==> src/rtl/sim_multi_angle_if.sv <==
// rtl/sim_multi_angle_if.sv - channel configuration write bus for sim_multi_angle
// master drives the write strobe and fields, slave answers with cfg_ack.
interface sim_multi_angle_if #(
  parameter int AW = 12,
  parameter int SW = 8,
  parameter int CW = 2
);
  logic          cfg_wr;
  logic [CW-1:0] cfg_ch;
  logic [AW-1:0] cfg_start;
  logic [AW-1:0] cfg_width;
  logic [SW-1:0] cfg_step;
  logic [2:0]    cfg_rate;
  logic          cfg_motion;
  logic          cfg_dir;
  logic          cfg_ack;

  modport master (
    output cfg_wr, cfg_ch, cfg_start, cfg_width, cfg_step, cfg_rate, cfg_motion, cfg_dir,
    input  cfg_ack
  );

  modport slave (
    input  cfg_wr, cfg_ch, cfg_start, cfg_width, cfg_step, cfg_rate, cfg_motion, cfg_dir,
    output cfg_ack
  );
endinterface

==> src/rtl/sim_multi_angle.sv <==
// rtl/sim_multi_angle.sv - NCH-channel azimuth target gates with scan-synchronous motion
// SIM_ANGLE_REF_EN builds the static target_ref comparators; otherwise target_ref is 0.
module sim_multi_angle #(
  parameter int AW  = 12,
  parameter int NCH = 4,
  parameter int SW  = 8,
  parameter int CW  = (NCH > 1) ? $clog2(NCH) : 1
) (
  input  logic             clk,
  input  logic             resset,
  input  logic [AW-1:0]    bear,
  sim_multi_angle_if.slave cfg,
  output logic             north,
  output logic [NCH-1:0]   target_angle,
  output logic [NCH-1:0]   target_ref
);

  typedef struct packed {
    logic [AW-1:0] start;
    logic [AW-1:0] width;
    logic [SW-1:0] step;
    logic [2:0]    rate;
    logic          motion;
    logic          dir;
  } chan_cfg_t;

  chan_cfg_t      shadow   [NCH];
  chan_cfg_t      active   [NCH];
  logic [AW-1:0]  offset   [NCH];
  logic [6:0]     scan_cnt [NCH];
  logic [NCH-1:0] dirty;
  logic [AW-1:0]  bear_q;

  logic [AW-1:0]  back_dist;
  logic           nc;
  chan_cfg_t      wr_cfg;
  logic [AW-1:0]  vstart   [NCH];
  logic [AW-1:0]  step_ext [NCH];
  logic [NCH-1:0] ang_hit;
  logic [NCH-1:0] cnt_last;

  // Only a backward jump of at least half a revolution counts as north.
  assign back_dist = bear_q - bear;
  assign nc        = (bear < bear_q) && back_dist[AW-1];

  assign wr_cfg = '{start:  cfg.cfg_start,
                    width:  cfg.cfg_width,
                    step:   cfg.cfg_step,
                    rate:   cfg.cfg_rate,
                    motion: cfg.cfg_motion,
                    dir:    cfg.cfg_dir};

  always_comb begin
    for (int i = 0; i < NCH; i++) begin
      vstart[i]   = active[i].start + offset[i];
      step_ext[i] = AW'(active[i].step);
      ang_hit[i]  = (AW'(bear_q - vstart[i]) < active[i].width);
      cnt_last[i] = ({1'b0, scan_cnt[i]} == ((8'd1 << active[i].rate) - 8'd1));
    end
  end

  always_ff @(posedge clk or posedge resset) begin
    if (resset) begin
      bear_q       <= '0;
      north        <= 1'b0;
      cfg.cfg_ack  <= 1'b0;
      target_angle <= '0;
      dirty        <= '0;
      for (int i = 0; i < NCH; i++) begin
        shadow[i]   <= '0;
        active[i]   <= '0;
        offset[i]   <= '0;
        scan_cnt[i] <= '0;
      end
    end else begin
      bear_q      <= bear;
      north       <= nc;
      cfg.cfg_ack <= cfg.cfg_wr;
      for (int i = 0; i < NCH; i++) begin
        target_angle[i] <= ang_hit[i];
        if (nc) begin
          if (dirty[i]) begin
            active[i]   <= shadow[i];
            offset[i]   <= '0;
            scan_cnt[i] <= '0;
            dirty[i]    <= 1'b0;
          end else if (active[i].motion) begin
            if (cnt_last[i]) begin
              scan_cnt[i] <= '0;
              offset[i]   <= active[i].dir ? offset[i] + step_ext[i] : offset[i] - step_ext[i];
            end else begin
              scan_cnt[i] <= scan_cnt[i] + 7'd1;
            end
          end else begin
            offset[i] <= '0;
          end
        end
        // A write on the crossing cycle lands after the shadow->active copy above.
        if (cfg.cfg_wr && (cfg.cfg_ch == CW'(i))) begin
          shadow[i] <= wr_cfg;
          dirty[i]  <= 1'b1;
        end
      end
    end
  end

`ifdef SIM_ANGLE_REF_EN
  logic [NCH-1:0] ref_hit;

  always_comb begin
    for (int i = 0; i < NCH; i++) begin
      ref_hit[i] = (AW'(bear_q - active[i].start) < active[i].width);
    end
  end

  always_ff @(posedge clk or posedge resset) begin
    if (resset) begin
      target_ref <= '0;
    end else begin
      target_ref <= ref_hit;
    end
  end
`else
  assign target_ref = '0;
`endif

endmodule

==> src/flat_wrapper.sv <==
// flat-port wrapper written by rule: the top's interface ports become plain ports
module sim_multi_angle_flat 
#(
  parameter int AW  = 12,
  parameter int NCH = 4,
  parameter int SW  = 8,
  parameter int CW  = (NCH > 1) ? $clog2(NCH) : 1
)
  (clk, resset, bear, north, target_angle, target_ref, cfg_cfg_wr, cfg_cfg_ch, cfg_cfg_start, cfg_cfg_width, cfg_cfg_step, cfg_cfg_rate, cfg_cfg_motion, cfg_cfg_dir, cfg_cfg_ack);
  sim_multi_angle_if #(.AW(AW), .SW(SW), .CW(CW)) cfg_i ();
  input  logic clk;
  input  logic resset;
  input  logic [AW-1:0] bear;
  output logic north;
  output logic [NCH-1:0] target_angle;
  output logic [NCH-1:0] target_ref;
  input wire logic [$bits(cfg_i.cfg_wr)-1:0] cfg_cfg_wr;
  input wire logic [$bits(cfg_i.cfg_ch)-1:0] cfg_cfg_ch;
  input wire logic [$bits(cfg_i.cfg_start)-1:0] cfg_cfg_start;
  input wire logic [$bits(cfg_i.cfg_width)-1:0] cfg_cfg_width;
  input wire logic [$bits(cfg_i.cfg_step)-1:0] cfg_cfg_step;
  input wire logic [$bits(cfg_i.cfg_rate)-1:0] cfg_cfg_rate;
  input wire logic [$bits(cfg_i.cfg_motion)-1:0] cfg_cfg_motion;
  input wire logic [$bits(cfg_i.cfg_dir)-1:0] cfg_cfg_dir;
  output wire logic [$bits(cfg_i.cfg_ack)-1:0] cfg_cfg_ack;
  assign cfg_i.cfg_wr = cfg_cfg_wr;
  assign cfg_i.cfg_ch = cfg_cfg_ch;
  assign cfg_i.cfg_start = cfg_cfg_start;
  assign cfg_i.cfg_width = cfg_cfg_width;
  assign cfg_i.cfg_step = cfg_cfg_step;
  assign cfg_i.cfg_rate = cfg_cfg_rate;
  assign cfg_i.cfg_motion = cfg_cfg_motion;
  assign cfg_i.cfg_dir = cfg_cfg_dir;
  assign cfg_cfg_ack = cfg_i.cfg_ack;
  sim_multi_angle #(.AW(AW), .NCH(NCH), .SW(SW), .CW(CW)) u_core (.clk(clk), .resset(resset), .bear(bear), .cfg(cfg_i), .north(north), .target_angle(target_angle), .target_ref(target_ref));
endmodule
==> config.mk <==
export PLATFORM = asap7
export DESIGN_NAME = sim_multi_angle_flat
export DESIGN_NICKNAME = d
export VERILOG_FILES = /design/src/rtl/sim_multi_angle_if.sv /design/src/rtl/sim_multi_angle.sv /design/src/flat_wrapper.sv
export SDC_FILE = /design/constraint.sdc
export NUM_CORES = 1
export LEC_CHECK = 0
export ABC_AREA = 1
export BUFFER_PORTS_ARGS = -buffer_cell BUFx2_ASAP7_75t_R
export CORE_MARGIN = 1.5
export CORE_UTILIZATION = 65
export CORNER = TC
export CTS_BUF_LIST = BUFx4_ASAP7_75t_R BUFx8_ASAP7_75t_R
export DETAILED_ROUTE_END_ITERATION = 10
export PLACE_DENSITY_LB_ADDON = 0.05
export SYNTH_ARGS = -nofsm -noshare
export SYNTH_HDL_FRONTEND = slang
export SYNTH_SLANG_ARGS = --single-unit
==> constraint.sdc <==
# times in ps, capacitances in fF
create_clock -name clk -period 1225 [get_ports clk]
set_clock_uncertainty 15 [all_clocks]
set_input_delay 61.25 -clock clk [delete_from_list [all_inputs] [get_ports clk]]
set_output_delay 61.25 -clock clk [all_outputs]
set_load 5 [all_outputs]
== After elaboration in Yosys (flattened, before gate mapping) ==
Cells that the tools add are included.

* $add $sub $neg: 25
* Magnitude comparators: 5
* Equal/unequal tests: 11
* Shift-type cells: 4
* Mux-type cells: 33
* Reduce and logical (&&, ||, !) cells: 26

{| class="wikitable"
|+ Operator list
! kind !! count
|-
| $mux 12 || 16
|-
| $mux 7 || 12
|-
| $lt 12x12->1 || 5
|-
| $sub 12x12->12 || 5
|-
| $add 12x12->12 || 4
|-
| $add 12x8->12 || 4
|-
| $sub 12x8->12 || 4
|-
| $eq 7x8->1 || 4
|-
| $shl 1x3->8 const A || 4
|-
| $sub 8x1->8 const B || 4
|-
| $add 7x1->7 const B || 4
|-
| $reduce_and 2->1 || 12
|-
| $reduce_bool 2->1 || 8
|-
| $ne 3x3->1 const B || 4
|-
| $logic_and 1x1->1 || 5
|-
| $mux 1 || 5
|-
| $eq 2x2->1 const B || 2
|-
| $eq 2x1->1 const B || 1
|-
| $logic_not 2->1 || 1
|}

* Bits in registers: 394
* Output and inout port bits: 10
* Logic and storage cells: 168

== Depth between registers and ports, before layout ==
Gate-level depths: netlist of run 1.

* Depth after elaboration: 6
* Depth in mapped cells: 17
* Gate-level depth less buffers: 17

== Worst setup path after synthesis of run 1 ==
OpenSTA, ideal clock, no wires.

* Kind: reg2reg
* Start: register u_core.bear_q[2]
* End: register u_core.target_angle[2]
* Data arrival time: 436.0 ps
* Path slack: 751.0 ps
* Cell stages (with the launch flop): 15
* Path buffers: 0
* Period minus slack after synthesis: 474.0 ps
* Path through: DFFASRHQNx1 > INVx1 > FAx1 > AOI21x1 > NOR2x1 > AND2x2 > NAND3x1 > NAND2x1 > AO21x1 > AND2x2 > NOR2x1 > XOR2x2 > NAND2x1 > NOR2x1 > AOI21x1

* Cells in the longest elaborated chain, start to end: 2

{| class="wikitable"
|+ Ends and longest elaborated chain
! element !! line !! source
|-
| from (decl) || sim_multi_angle.sv:32 || <nowiki>logic [AW-1:0] bear_q;</nowiki>
|-
| from (signal assigned) || sim_multi_angle.sv:76 || <nowiki>bear_q <= bear;</nowiki>
|-
| $sub 12x12->12 || sim_multi_angle.sv:57 || <nowiki>ang_hit[i] = (AW'(bear_q - vstart[i]) < active[i].width);</nowiki>
|-
| $lt 12x12->1 || sim_multi_angle.sv:57 ||
|-
| net u_core.ang_hit[2] || sim_multi_angle.sv:39 || <nowiki>logic [NCH-1:0] ang_hit;</nowiki>
|-
| to (signal, indexed assignment) || sim_multi_angle.sv:80 || <nowiki>target_angle[i] <= ang_hit[i];</nowiki>
|-
| to (decl) || sim_multi_angle.sv:14 || <nowiki>output logic [NCH-1:0] target_angle,</nowiki>
|}

The timed path passes the listed nets, and every way through them passes these cells.
A chain may end at the register's enable or synchronous reset.

== Worst setup path after layout of run 1 ==
* Start: register u_core.bear_q[10]
* End: register u_core.active[112] (netlist bit)

* Cells in the longest elaborated chain, start to end: 3
* Elaborated cells between the ends (all ways): 4

{| class="wikitable"
|+ Ends and longest elaborated chain
! element !! line !! source
|-
| $sub 12x12->12 or $lt 12x12->1 (tied branches) || sim_multi_angle.sv:43, sim_multi_angle.sv:44 ||
|-
| $logic_and 1x1->1 * || sim_multi_angle.sv:44 || <nowiki>assign nc = (bear < bear_q) && back_dist[AW-1];</nowiki>
|-
| $reduce_and 2->1 (no source line) * || -- ||
|-
| to (signal, indexed assignment) || sim_multi_angle.sv:83 || <nowiki>active[i] <= shadow[i];</nowiki>
|-
| to (decl) || sim_multi_angle.sv:28 || <nowiki>chan_cfg_t active [NCH];</nowiki>
|}

Every way passes the cells marked *; elsewhere a longest branch is shown, timed or not.

==> qor.yml, run 1 <==
grt_max_degree: 107
gr-usage-m4_pct: 2.93
dpl-instance-area_um2: 390
htreeDepth: 2
final_util_pct: 73.0
yosysWarnings: 1
die_w_um: 26.8
syn_to_final_growth_pct: 10.6
violations: "slew limit"
worstPathArrival_ps: 823
p_per_area_nw_per_um2: 6870
synth_top_area_cell: "DFFASRHQNx1"
design_area_um2: 407
fillers: 2853
globalplace.congestion: 0.593
wire_per_inst_um: 2.26
layout-drive-gt1-share_pct: 18.1
dieHeight_um: 26.8
grt_pass1_vias: 22500
p_leak_nw: 253
core_um2: 558
tns_ps: 0
ios: 64
crit_required_ps: 1289
rows: 87
routed_wl_um: 7580
port_buffers: 59
power_mw: 2.80
nets: 3255
slew_headroom_pct: -4.07
overflow: 0
synth.distinct_cells: 40
drc_errors: 0
wl_m2_um: 2410
cts.repair.resized: 0
clock_sinks: 394
timing.final.setup_violations: 0
period_share_pct: 61.9
end_kind: "flip-flop"
num_vias: 24500
clk_latency_ps: 89
syn_inst: 2646
numCtsBuffers: 48
ys_seq_area_share_pct: 40.6
track_usage_pct: 12.6
n_antenna_cell: 0
root_buffer: "BUFx8"
path_clk_slew_ps: 15
wl_m3_um: 4000
dp_hpwl_um: 5580
gr-max-usage-layer: "M2"
synth_area_per_cell_um2: 0.139
rsz0062_at_grt: "false"
hold_class: "in -> reg"
crit_fanout: 45
maxSlewViolCount: 37
peakVddDrop_mv: 2.71
final-hold-violation-count: 0
fmax_ghz: 1.32
gr-usage-m3_pct: 27.4
drtPass1Iterations: 5
start_util_pct: 66.0
clk_path_buf_depth: 3
fin_crit_ps: 759
grt_pass1_wl_um: 11800
start_kind: "flip-flop"
ant_nets: 0
die_area_um2: 718
vias_per_cell: 7.28
dr.first_iter.drc_count: 561
tightest_slew_ps: 333
outcome: "complete, but fails checks"
cts_tree: "done"
ys_ff_latch: 394
drv_cap: 0
route.m4.wl_um: 996
synth_area_um2: 368
m2_usage_pct: 28.8
synthTopCellsByArea: "DFFASRHQNx1, NOR2x1, AO21x1"
path_class: "reg -> reg"
synth_top_area_share_pct: 40.6
[power breakdown]
part / internal, mW / total, mW / switching, mW
combinational: 0.835 / 1.84 / 1.00
sequential: 0.497 / 0.641 / 0.144
clock: 0.180 / 0.322 / 0.142
total: 1.51 / 2.80 / 1.29
[cells in the final DEF, fill, tap and decap left out, types with 23 or more instances in the layout]
master / n
NOR2x1: 434
DFFASRHQNx1: 394
TIEHIx1: 394
AO21x1: 367
INVx1: 303
OAI21x1: 199
NAND2x1: 196
XOR2x2: 142
BUFx2: 136
AOI21x1: 117
AND2x2: 69
BUFx8: 57
XNOR2x2: 49
FAx1: 46
AND3x1: 36
OA21x2: 27
MAJx2: 25
OR4x1: 24
NAND3x1: 23
[Yosys cell counts, drive strengths merged]
master / instances
NOR2: 437
XOR2: 142
AND3: 36
AO22: 14
OA21: 27
OR2: 16
TIELO: 1
AND4: 3
MAJ: 25
AND5: 2
OAI22: 18
FA: 46
OAI21: 199
AOI21: 117
NAND3: 23
OA211: 2
AO221: 2
XNOR2: 49
OR3: 13
TIEHI: 1
AOI221: 3
INV: 309
AOI22: 2
AO21: 367
AND2: 69
NAND2: 198
NOR3: 16
AOI211: 1
OR5: 1
AO31: 1
DFFASRHQN: 394
BUF: 88
OR4: 24
[flip-flops by register name, summed over array words and instances (netlist names)]
signal               count
u_core.active          148
u_core.bear_q           12
u_core.cfg.cfg_ack       1
u_core.dirty             4
u_core.north             1
u_core.offset           48
u_core.scan_cnt         28
u_core.shadow          148
u_core.target_angle      4
[through the flow]
stage	setup slack (ps)	hold slack, ps	instances
6_report	466	5.53	3363
5_1_grt	451	0.305	3363
4_1_cts	493	2.46	3362
3_5_place_dp	499	42.8	3202
3_3_place_gp	507	42.2	3202
2_1_floorplan	52.1	35.9	3042
[routing by layer]
metal	vias to the layer above	share of wire, %
M4	150	13
M7	-	0
M2	13800	32
M6	0	0
M3	1499	53
M1	9077	-
M5	0	2.3
[area by class of cell]
cell class | instances | area [um2] | share of cell area (%)
Tap cell | 174 | 5.07 | 1.25
Timing Repair Buffer | 151 | 11.4 | 2.80
Clock inverter | 13 | 0.889 | 0.218
Tie cell | 398 | 17.4 | 4.27
Inverter | 309 | 13.7 | 3.35
Multi-Input combinational cell | 1853 | 198 | 48.7
Sequential cell | 394 | 149 | 36.7
Clock buffer | 71 | 11.4 | 2.80
[worst max-delay path, cell delays in order, from the launching register on]
cell and delay (ps):
DFFASRHQNx1 103, NAND2x1 36, OA21x2 30, INVx2 10
NOR2x2 13, AND4x1 41, AND3x1 33, AOI21x1 13
OAI21x1 9, BUFx3 65, INVx3 66, NAND2x1 122
BUFx3 84, NOR2x1 25, AO21x1 26
[final timing paths]
kind | start | end | slack (ps) | cells past startpoint
worst max-delay path | u_core.bear_q[10] | u_core.active[112] | 466 | 14
worst min-delay path | cfg_cfg_width[11] | u_core.shadow[98] | 6 | 2
worst max register to register | u_core.bear_q[10] | u_core.active[112] | 466 | 14
worst min register to register | u_core.shadow[125] | u_core.active[125] | 38 | 1
max in group asynchronous | resset | u_core.offset[9] | 910 | 6
min in group asynchronous | resset | u_core.offset[30] | 12 | 4
[repair_timing]
item | in CTS | in global routing
setup buffers | 0 | 0
hold buffers | 76 | 1
endpoints found under the hold margin | 208 | 5
[cell families after synthesis]
logic type | count (synthesis) | synth area share [%]
xor gates and xnor gates | 191 | 8.32
and+or+nand+nor | 838 | 20.9
buffers and inverters | 397 | 5.58
adders and majority gates | 71 | 3.44
DFF | 394 | 40.6
other | 2 | 0.0238
AOI/OAI and AO/OA | 753 | 21.2
(Power assumes the default switching activity.)
==> run 2: changes to the inputs <==
--- a/config.mk
+++ b/config.mk
@@ -5,7 +5,7 @@
 export SDC_FILE = /design/constraint.sdc
 export NUM_CORES = 1
 export LEC_CHECK = 0
-export ABC_AREA = 1
+export ABC_AREA = 0
 export BUFFER_PORTS_ARGS = -buffer_cell BUFx2_ASAP7_75t_R
 export CORE_MARGIN = 1.5
 export CORE_UTILIZATION = 65
==> constraint.sdc (replaced) <==
# times in ps, capacitances in fF
create_clock -name clk -period 710 [get_ports clk]
set_clock_uncertainty 15 [all_clocks]
set_input_delay 35.5 -clock clk [delete_from_list [all_inputs] [get_ports clk]]
set_output_delay 35.5 -clock clk [all_outputs]
set_load 5 [all_outputs]
==> run 2 against run 1 <==
Net effect:
- largest power group unchanged
- first-iteration DRC count grew 42%
- utilization is 1.3 points higher
- maximum frequency increased by 23%
- synthesized area rose by 0.13%
- the flow now finishes without violations
- combinational power about the same
- routed wire length increased by 8.6%
==> qor.yml, run 2 <==
die_area_um2: 719
wire_per_inst_um: 2.50
crit_buf_inv: 3
synth_adder_area_share_pct: 4.75
slew_headroom_pct: 16.2
p_per_area_nw_per_um2: 8520
n_antenna_cell: 0
overflow: 0
fmax_ghz: 1.62
grt_pass1_wl_um: 12800
globalplace.congestion: 0.607
ys_ff_latch: 394
hold_buffers: 192
period_share_pct: 87.1
clk_latency_ps: 91
syn_to_final_growth_pct: 12.4
layout-drive-gt1-share_pct: 32.3
synth_compound_area_share_pct: 22.1
crit_fanout: 16
tightest_slew_ps: 268
start_util_pct: 66.1
synth_area_per_cell_um2: 0.147
dr.first_iter.drc_count: 798
outcome: "finished, final reports clean"
postCtsSetupBuffers: 0
port_buffers: 59
synth_top_area_share_pct: 40.5
design_area_um2: 415
hold_class: "in -> reg"
synth-xor-area-share_pct: 8.11
synthTopCellsByArea: "DFFASRHQNx1, AOI21x1, AND3x1"
numCtsBuffers: 48
core_um2: 558
dieHeight_um: 26.8
clock_sinks: 394
cp_slowest_stage_delay_ps: 79
root_buffer: "BUFx8"
power_mw: 3.53
synth_area_um2: 369
synth_common_cells: "DFFASRHQNx1, AND3x1, NAND2x1"
tns_ps: 0
syn_inst: 2502
fin_crit_ps: 618
reg.largest.list: "u_core.active: 148 flops, u_core.shadow: 148 flops, u_core.offset: 48 flops"
start_kind: "flip-flop"
fin_cells: 3291
ant_nets: 0
intPower_mw: 2.16
grt_pass1_vias: 23800
crit_family: "compound AO/OA/AOI/OAI gates"
track_usage_pct: 13.5
crit_required_ps: 775
path_class: "reg -> reg"
synth-main-ff-cell: "DFFASRHQNx1"
synth_comb_area_leader: "compound AO/OA/AOI/OAI gates"
peakVddDrop_mv: 2.69
final-hold-violation-count: 0
placed_cells: 3009
yosysWarnings: 1
synthMostInstantiatedCell: "DFFASRHQNx1"
path_common_cell: "OA211x2"
final_util_pct: 74.3
crit_chain: "BUFx3 -> OA211x2 -> OR4x1 -> OA211x2 -> OA211x2 -> XNOR2x1 -> NAND2x2 -> BUFx3 -> OR3x1 -> INVx1 -> AO21x1 -> OA21x2"
end_kind: "flip-flop"
synthSimpleGateAreaFrac_pct: 19.4
p_seq_share_pct: 31.3
drv_cap: 0
dp_hpwl_um: 5720
nets: 3179
timing.final.setup_violations: 0
worstPathArrival_ps: 683
final_cell_mix: "DFFASRHQNx1, TIEHIx1, BUFx2"
power.switching_mw: 1.37
rows: 87
synth.distinct_cells: 53
comb_power_share_pct: 52.3
cp_slowest_cell: "OR3x1"
clockPowerShare_pct: 16.4
vias_per_cell: 8.13
p_leak_nw: 288
synth_top_area_cell: "DFFASRHQNx1"
cts_tree: "done"
cts.repair.resized: 0
rsz0062_at_grt: "false"
dpl-instance-area_um2: 387
drc_errors: 0
ios: 64
ys_seq_area_share_pct: 40.5
die_w_um: 26.8
path_clk_slew_ps: 15
grt_max_degree: 104
async_flop_share_pct: 100
swShare_pct: 38.9
maxSlewViolCount: 0
routed_wl_um: 8240
num_vias: 26700
clk_path_buf_depth: 3
drtPass1Iterations: 4
fillers: 2753
htreeDepth: 2
[run 2: worst paths after layout]
| path | start | to | slack (ps) | cells past startpoint |
|---|---|---|---|---|
| hold / removal | cfg_cfg_width[0] | u_core.shadow[87] | 5 | 4 |
| hold reg to reg | u_core.offset[22] | u_core.offset[22] | 43 | 1 |
| min in group asynchronous | resset | u_core.active[110] | 20 | 6 |
| max in group asynchronous | resset | u_core.shadow[124] | 544 | 6 |
| setup / recovery | u_core.bear_q[0] | u_core.offset[13] | 92 | 12 |
| setup reg to reg | u_core.bear_q[0] | u_core.offset[13] | 92 | 12 |
[run 2: final cells by class]
cell class,instances,area [um2],share of cell area (%)
tap,174,5.07,1.22
timing repair buffer,279,21.6,5.21
multi-input combinational,1783,200,48.3
clock buffer,76,12.2,2.94
clock inverter,12,0.875,0.211
tie,398,17.4,4.20
inverter,175,7.86,1.90
sequential,394,149,36.0
[run 2: power by group through the flow]
stage | clock network (mW) | logic [mW] | registers [mW]
after floorplan | 0 | 1.76 | 1.01
after global placement | 0 | 1.78 | 1.11
after detailed placement | 0 | 1.81 | 1.11
after CTS | 0.577 | 1.84 | 1.10
after global routing | 0.602 | 1.92 | 1.12
final | 0.578 | 1.85 | 1.10
[run 2: cells by family (layout without fill, tap and decap cells)]
logic type,after synthesis,after routing
AND/OR/NAND/NOR,780,780
XOR/XNOR,186,186
other,2,398
adder cells (fa/ha/maj),108,108
flip-flops,394,394
buffers and inverters,323,542
AO/OA/AOI/OAI,709,709
[run 2: metal layers]
layer  wire, um  part of all wire, %  vias up  track usage (%)
M7            0                    0        -                0
M6            0                    0        0                0
M1            -                    -     9318                -
M2         2740                   33    15100             32.7
M3         4200                   51     2142             28.1
M5          196                  2.4        0             2.48
M4         1100                   13      162             2.93
[run 2: per-stage QoR]
stage / hold WS [ps] / worst slack, ps
after floorplan: 10.1 / 119
after global placement: 27.3 / 116
after detailed placement: 27.6 / 108
after CTS: 0.205 / 100
after global routing: 0.0729 / 85.0
final: 4.83 / 91.5
[run 2: worst reg2reg max path: stages (launching register included)]
cell	delay, ps
DFFASRHQNx1	56
BUFx3	32
OA211x2	46
OR4x1	42
OA211x2	39
OA211x2	35
XNOR2x1	38
NAND2x2	56
BUFx3	44
OR3x1	84
INVx1	61
AO21x1	36
OA21x2	24
==> run 3: changes to the inputs <==
--- a/config.mk
+++ b/config.mk
@@ -8,9 +8,8 @@
 export ABC_AREA = 0
 export BUFFER_PORTS_ARGS = -buffer_cell BUFx2_ASAP7_75t_R
 export CORE_MARGIN = 1.5
-export CORE_UTILIZATION = 65
+export CORE_UTILIZATION = 63
 export CORNER = TC
-export CTS_BUF_LIST = BUFx4_ASAP7_75t_R BUFx8_ASAP7_75t_R
 export DETAILED_ROUTE_END_ITERATION = 10
 export PLACE_DENSITY_LB_ADDON = 0.05
 export SYNTH_ARGS = -nofsm -noshare
==> run 3 against run 2 <==
Net effect:
- combinational power barely moved
- clock power fell by 15%
- via count fell by 0.77%
- critical path depth fell by 2
- final area fell by 0.44%
- utilization fell by 3.1 points
- power fell by 2.3%
- global-route usage fell by 0.42 points
- highest routed layer unchanged
- critical endpoint is now u_core.active[43]
==> qor.yml, run 3 (synthesis results as in run 2) <==
ant_nets: 0
syn_to_final_growth_pct: 11.9
final_util_pct: 71.2
postCtsSetupBuffers: 0
drv_cap: 0
num_vias: 26500
cp_slowest_stage_delay_ps: 98
drtPass1Iterations: 6
worstPathArrival_ps: 719
wl_m3_um: 4200
dr.first_iter.drc_count: 743
cp-endpoint: "u_core.active[43]"
nets: 3182
clock_sinks: 394
p_seq_share_pct: 32.0
routed_wl_um: 8210
reg2reg_to: "u_core.active[43]"
htreeDepth: 1
final-hold-violation-count: 0
crit_fanout: 41
root_buffer: "BUFx8"
wl_m2_um: 2870
swShare_pct: 40.1
power.switching_mw: 1.38
placed_cells: 3010
cts_tree: "done"
tns_ps: 0
maxSlewViolCount: 0
die_w_um: 27.2
rows: 89
die_area_um2: 739
dp_hpwl_um: 5710
grt_pass1_wl_um: 12700
reg.largest.list: "u_core.active: 148 flops, u_core.shadow: 148 flops, u_core.offset: 48 flops"
start_util_pct: 63.6
clk_path_buf_depth: 3
timing.final.setup_violations: 0
path_common_cell: "OA211x2"
hold_buffers: 222
reg2regPathDepth: 10
peakVddDrop_mv: 2.51
core_um2: 580
r2r_start: "u_core.bear_q[1]"
cp_slowest_cell: "DFFASRHQNx1"
r2r_setup_slack_ps: 61
outcome: "finished, final reports clean"
fin_crit_ps: 649
vias_per_cell: 8.10
final_cell_mix: "DFFASRHQNx1, TIEHIx1, BUFx2"
dieHeight_um: 27.2
design_area_um2: 413
path_clk_slew_ps: 22
dpl-instance-area_um2: 387
rsz0062_at_grt: "false"
ios: 64
p_leak_nw: 286
crit_required_ps: 780
fmax_ghz: 1.54
period_share_pct: 91.5
setup.worst_path.start: "u_core.bear_q[1]"
clk_latency_ps: 99
intPower_mw: 2.07
overflow: 0
fillers: 2852
crit_chain: "OA211x2 -> OR4x1 -> OA211x2 -> OA211x2 -> XNOR2x1 -> NAND2x2 -> INVx4 -> NAND2x2 -> BUFx6f -> AOI21x1"
tightest_slew_ps: 277
clockPowerShare_pct: 14.3
grt_max_degree: 102
fin_cells: 3277
comb_power_share_pct: 53.6
whs_ps: 3.85
start_kind: "flip-flop"
path_class: "reg -> reg"
drc_errors: 0
p_per_area_nw_per_um2: 8350
n_antenna_cell: 0
end_kind: "flip-flop"
layout-drive-gt1-share_pct: 31.9
globalplace.congestion: 0.613
numCtsBuffers: 23
wire_per_inst_um: 2.50
route.m4.wl_um: 945
track_usage_pct: 13.1
slew_headroom_pct: 13.3
grt_pass1_vias: 23400
port_buffers: 59
hold_class: "in -> reg"
run 3: cell count changes in the layout (fill, tap and decap cells not counted), moves of 2 or more:
cell	before	now
BUFx16f	0	20
BUFx2	253	283
BUFx3	14	12
BUFx4	15	0
BUFx6f	9	11
BUFx8	61	6
INVx2	8	4
INVx4	1	5
INVx6	0	2
INVx8	1	3
run 3: worst max-delay path, delay by kind of cell, from the launching register on:
kind,cells,cell delay [ps]
AO/OA/AOI/OAI,4,136
XOR/XNOR,1,36
buffers and inverters,2,118
AND/OR/NAND/NOR,3,204
flip-flops,1,98
run 3: per-stage QoR:
| stage | total power, mW | setup WS, ps |
|---|---|---|
| detailed placement | 2.92 | 80.3 |
| global route | 3.55 | 48.7 |
| global placement | 2.88 | 82.5 |
| CTS | 3.43 | 73.3 |
| finish | 3.45 | 60.6 |
| floorplan | 2.77 | 119 |
run 3: worst min-delay path by stage:
stage / slack [ps] / endpoint / cells after the start / startpoint
final: 4 / u_core.shadow[113] / 5 / cfg_cfg_rate[0]
after global routing: 0.6 / u_core.shadow[10] / 5 / cfg_cfg_step[5]
after floorplan: 10 / u_core.bear_q[0] / 0 / bear[0]
after CTS: 0.2 / u_core.shadow[126] / 5 / cfg_cfg_width[2]
after detailed placement: 28 / u_core.cfg.cfg_ack / 1 / cfg_cfg_wr
after global placement: 27 / u_core.cfg.cfg_ack / 1 / cfg_cfg_wr
run 3: cell type report:
cell class | instances | area [um2] | share of cell area, %
Tap cell | 178 | 5.19 | 1.26
Multi-Input combinational cell | 1783 | 200 | 48.5
Tie cell | 398 | 17.4 | 4.22
Clock buffer | 27 | 7.70 | 1.87
Sequential cell | 394 | 149 | 36.2
Inverter | 175 | 7.86 | 1.90
Timing Repair Buffer | 307 | 23.5 | 5.68
Clock inverter | 15 | 1.56 | 0.378
run 3: power groups by stage:
stage | Combinational [mW] | Sequential, mW | Clock (mW)
floorplan | 1.76 | 1.01 | 0
global placement | 1.77 | 1.11 | 0
detailed placement | 1.81 | 1.11 | 0
CTS | 1.84 | 1.10 | 0.494
global route | 1.92 | 1.12 | 0.512
finish | 1.85 | 1.10 | 0.494
run 3: layer usage:
layer | share of wire (%) | vias up | track usage [%]
M7 | 0 | - | 0
M6 | 0 | 0 | 0
M5 | 2.3 | 0 | 2.00
M4 | 12 | 126 | 1.84
M3 | 51 | 2002 | 27.6
M2 | 35 | 15100 | 32.7
M1 | - | 9304 | -
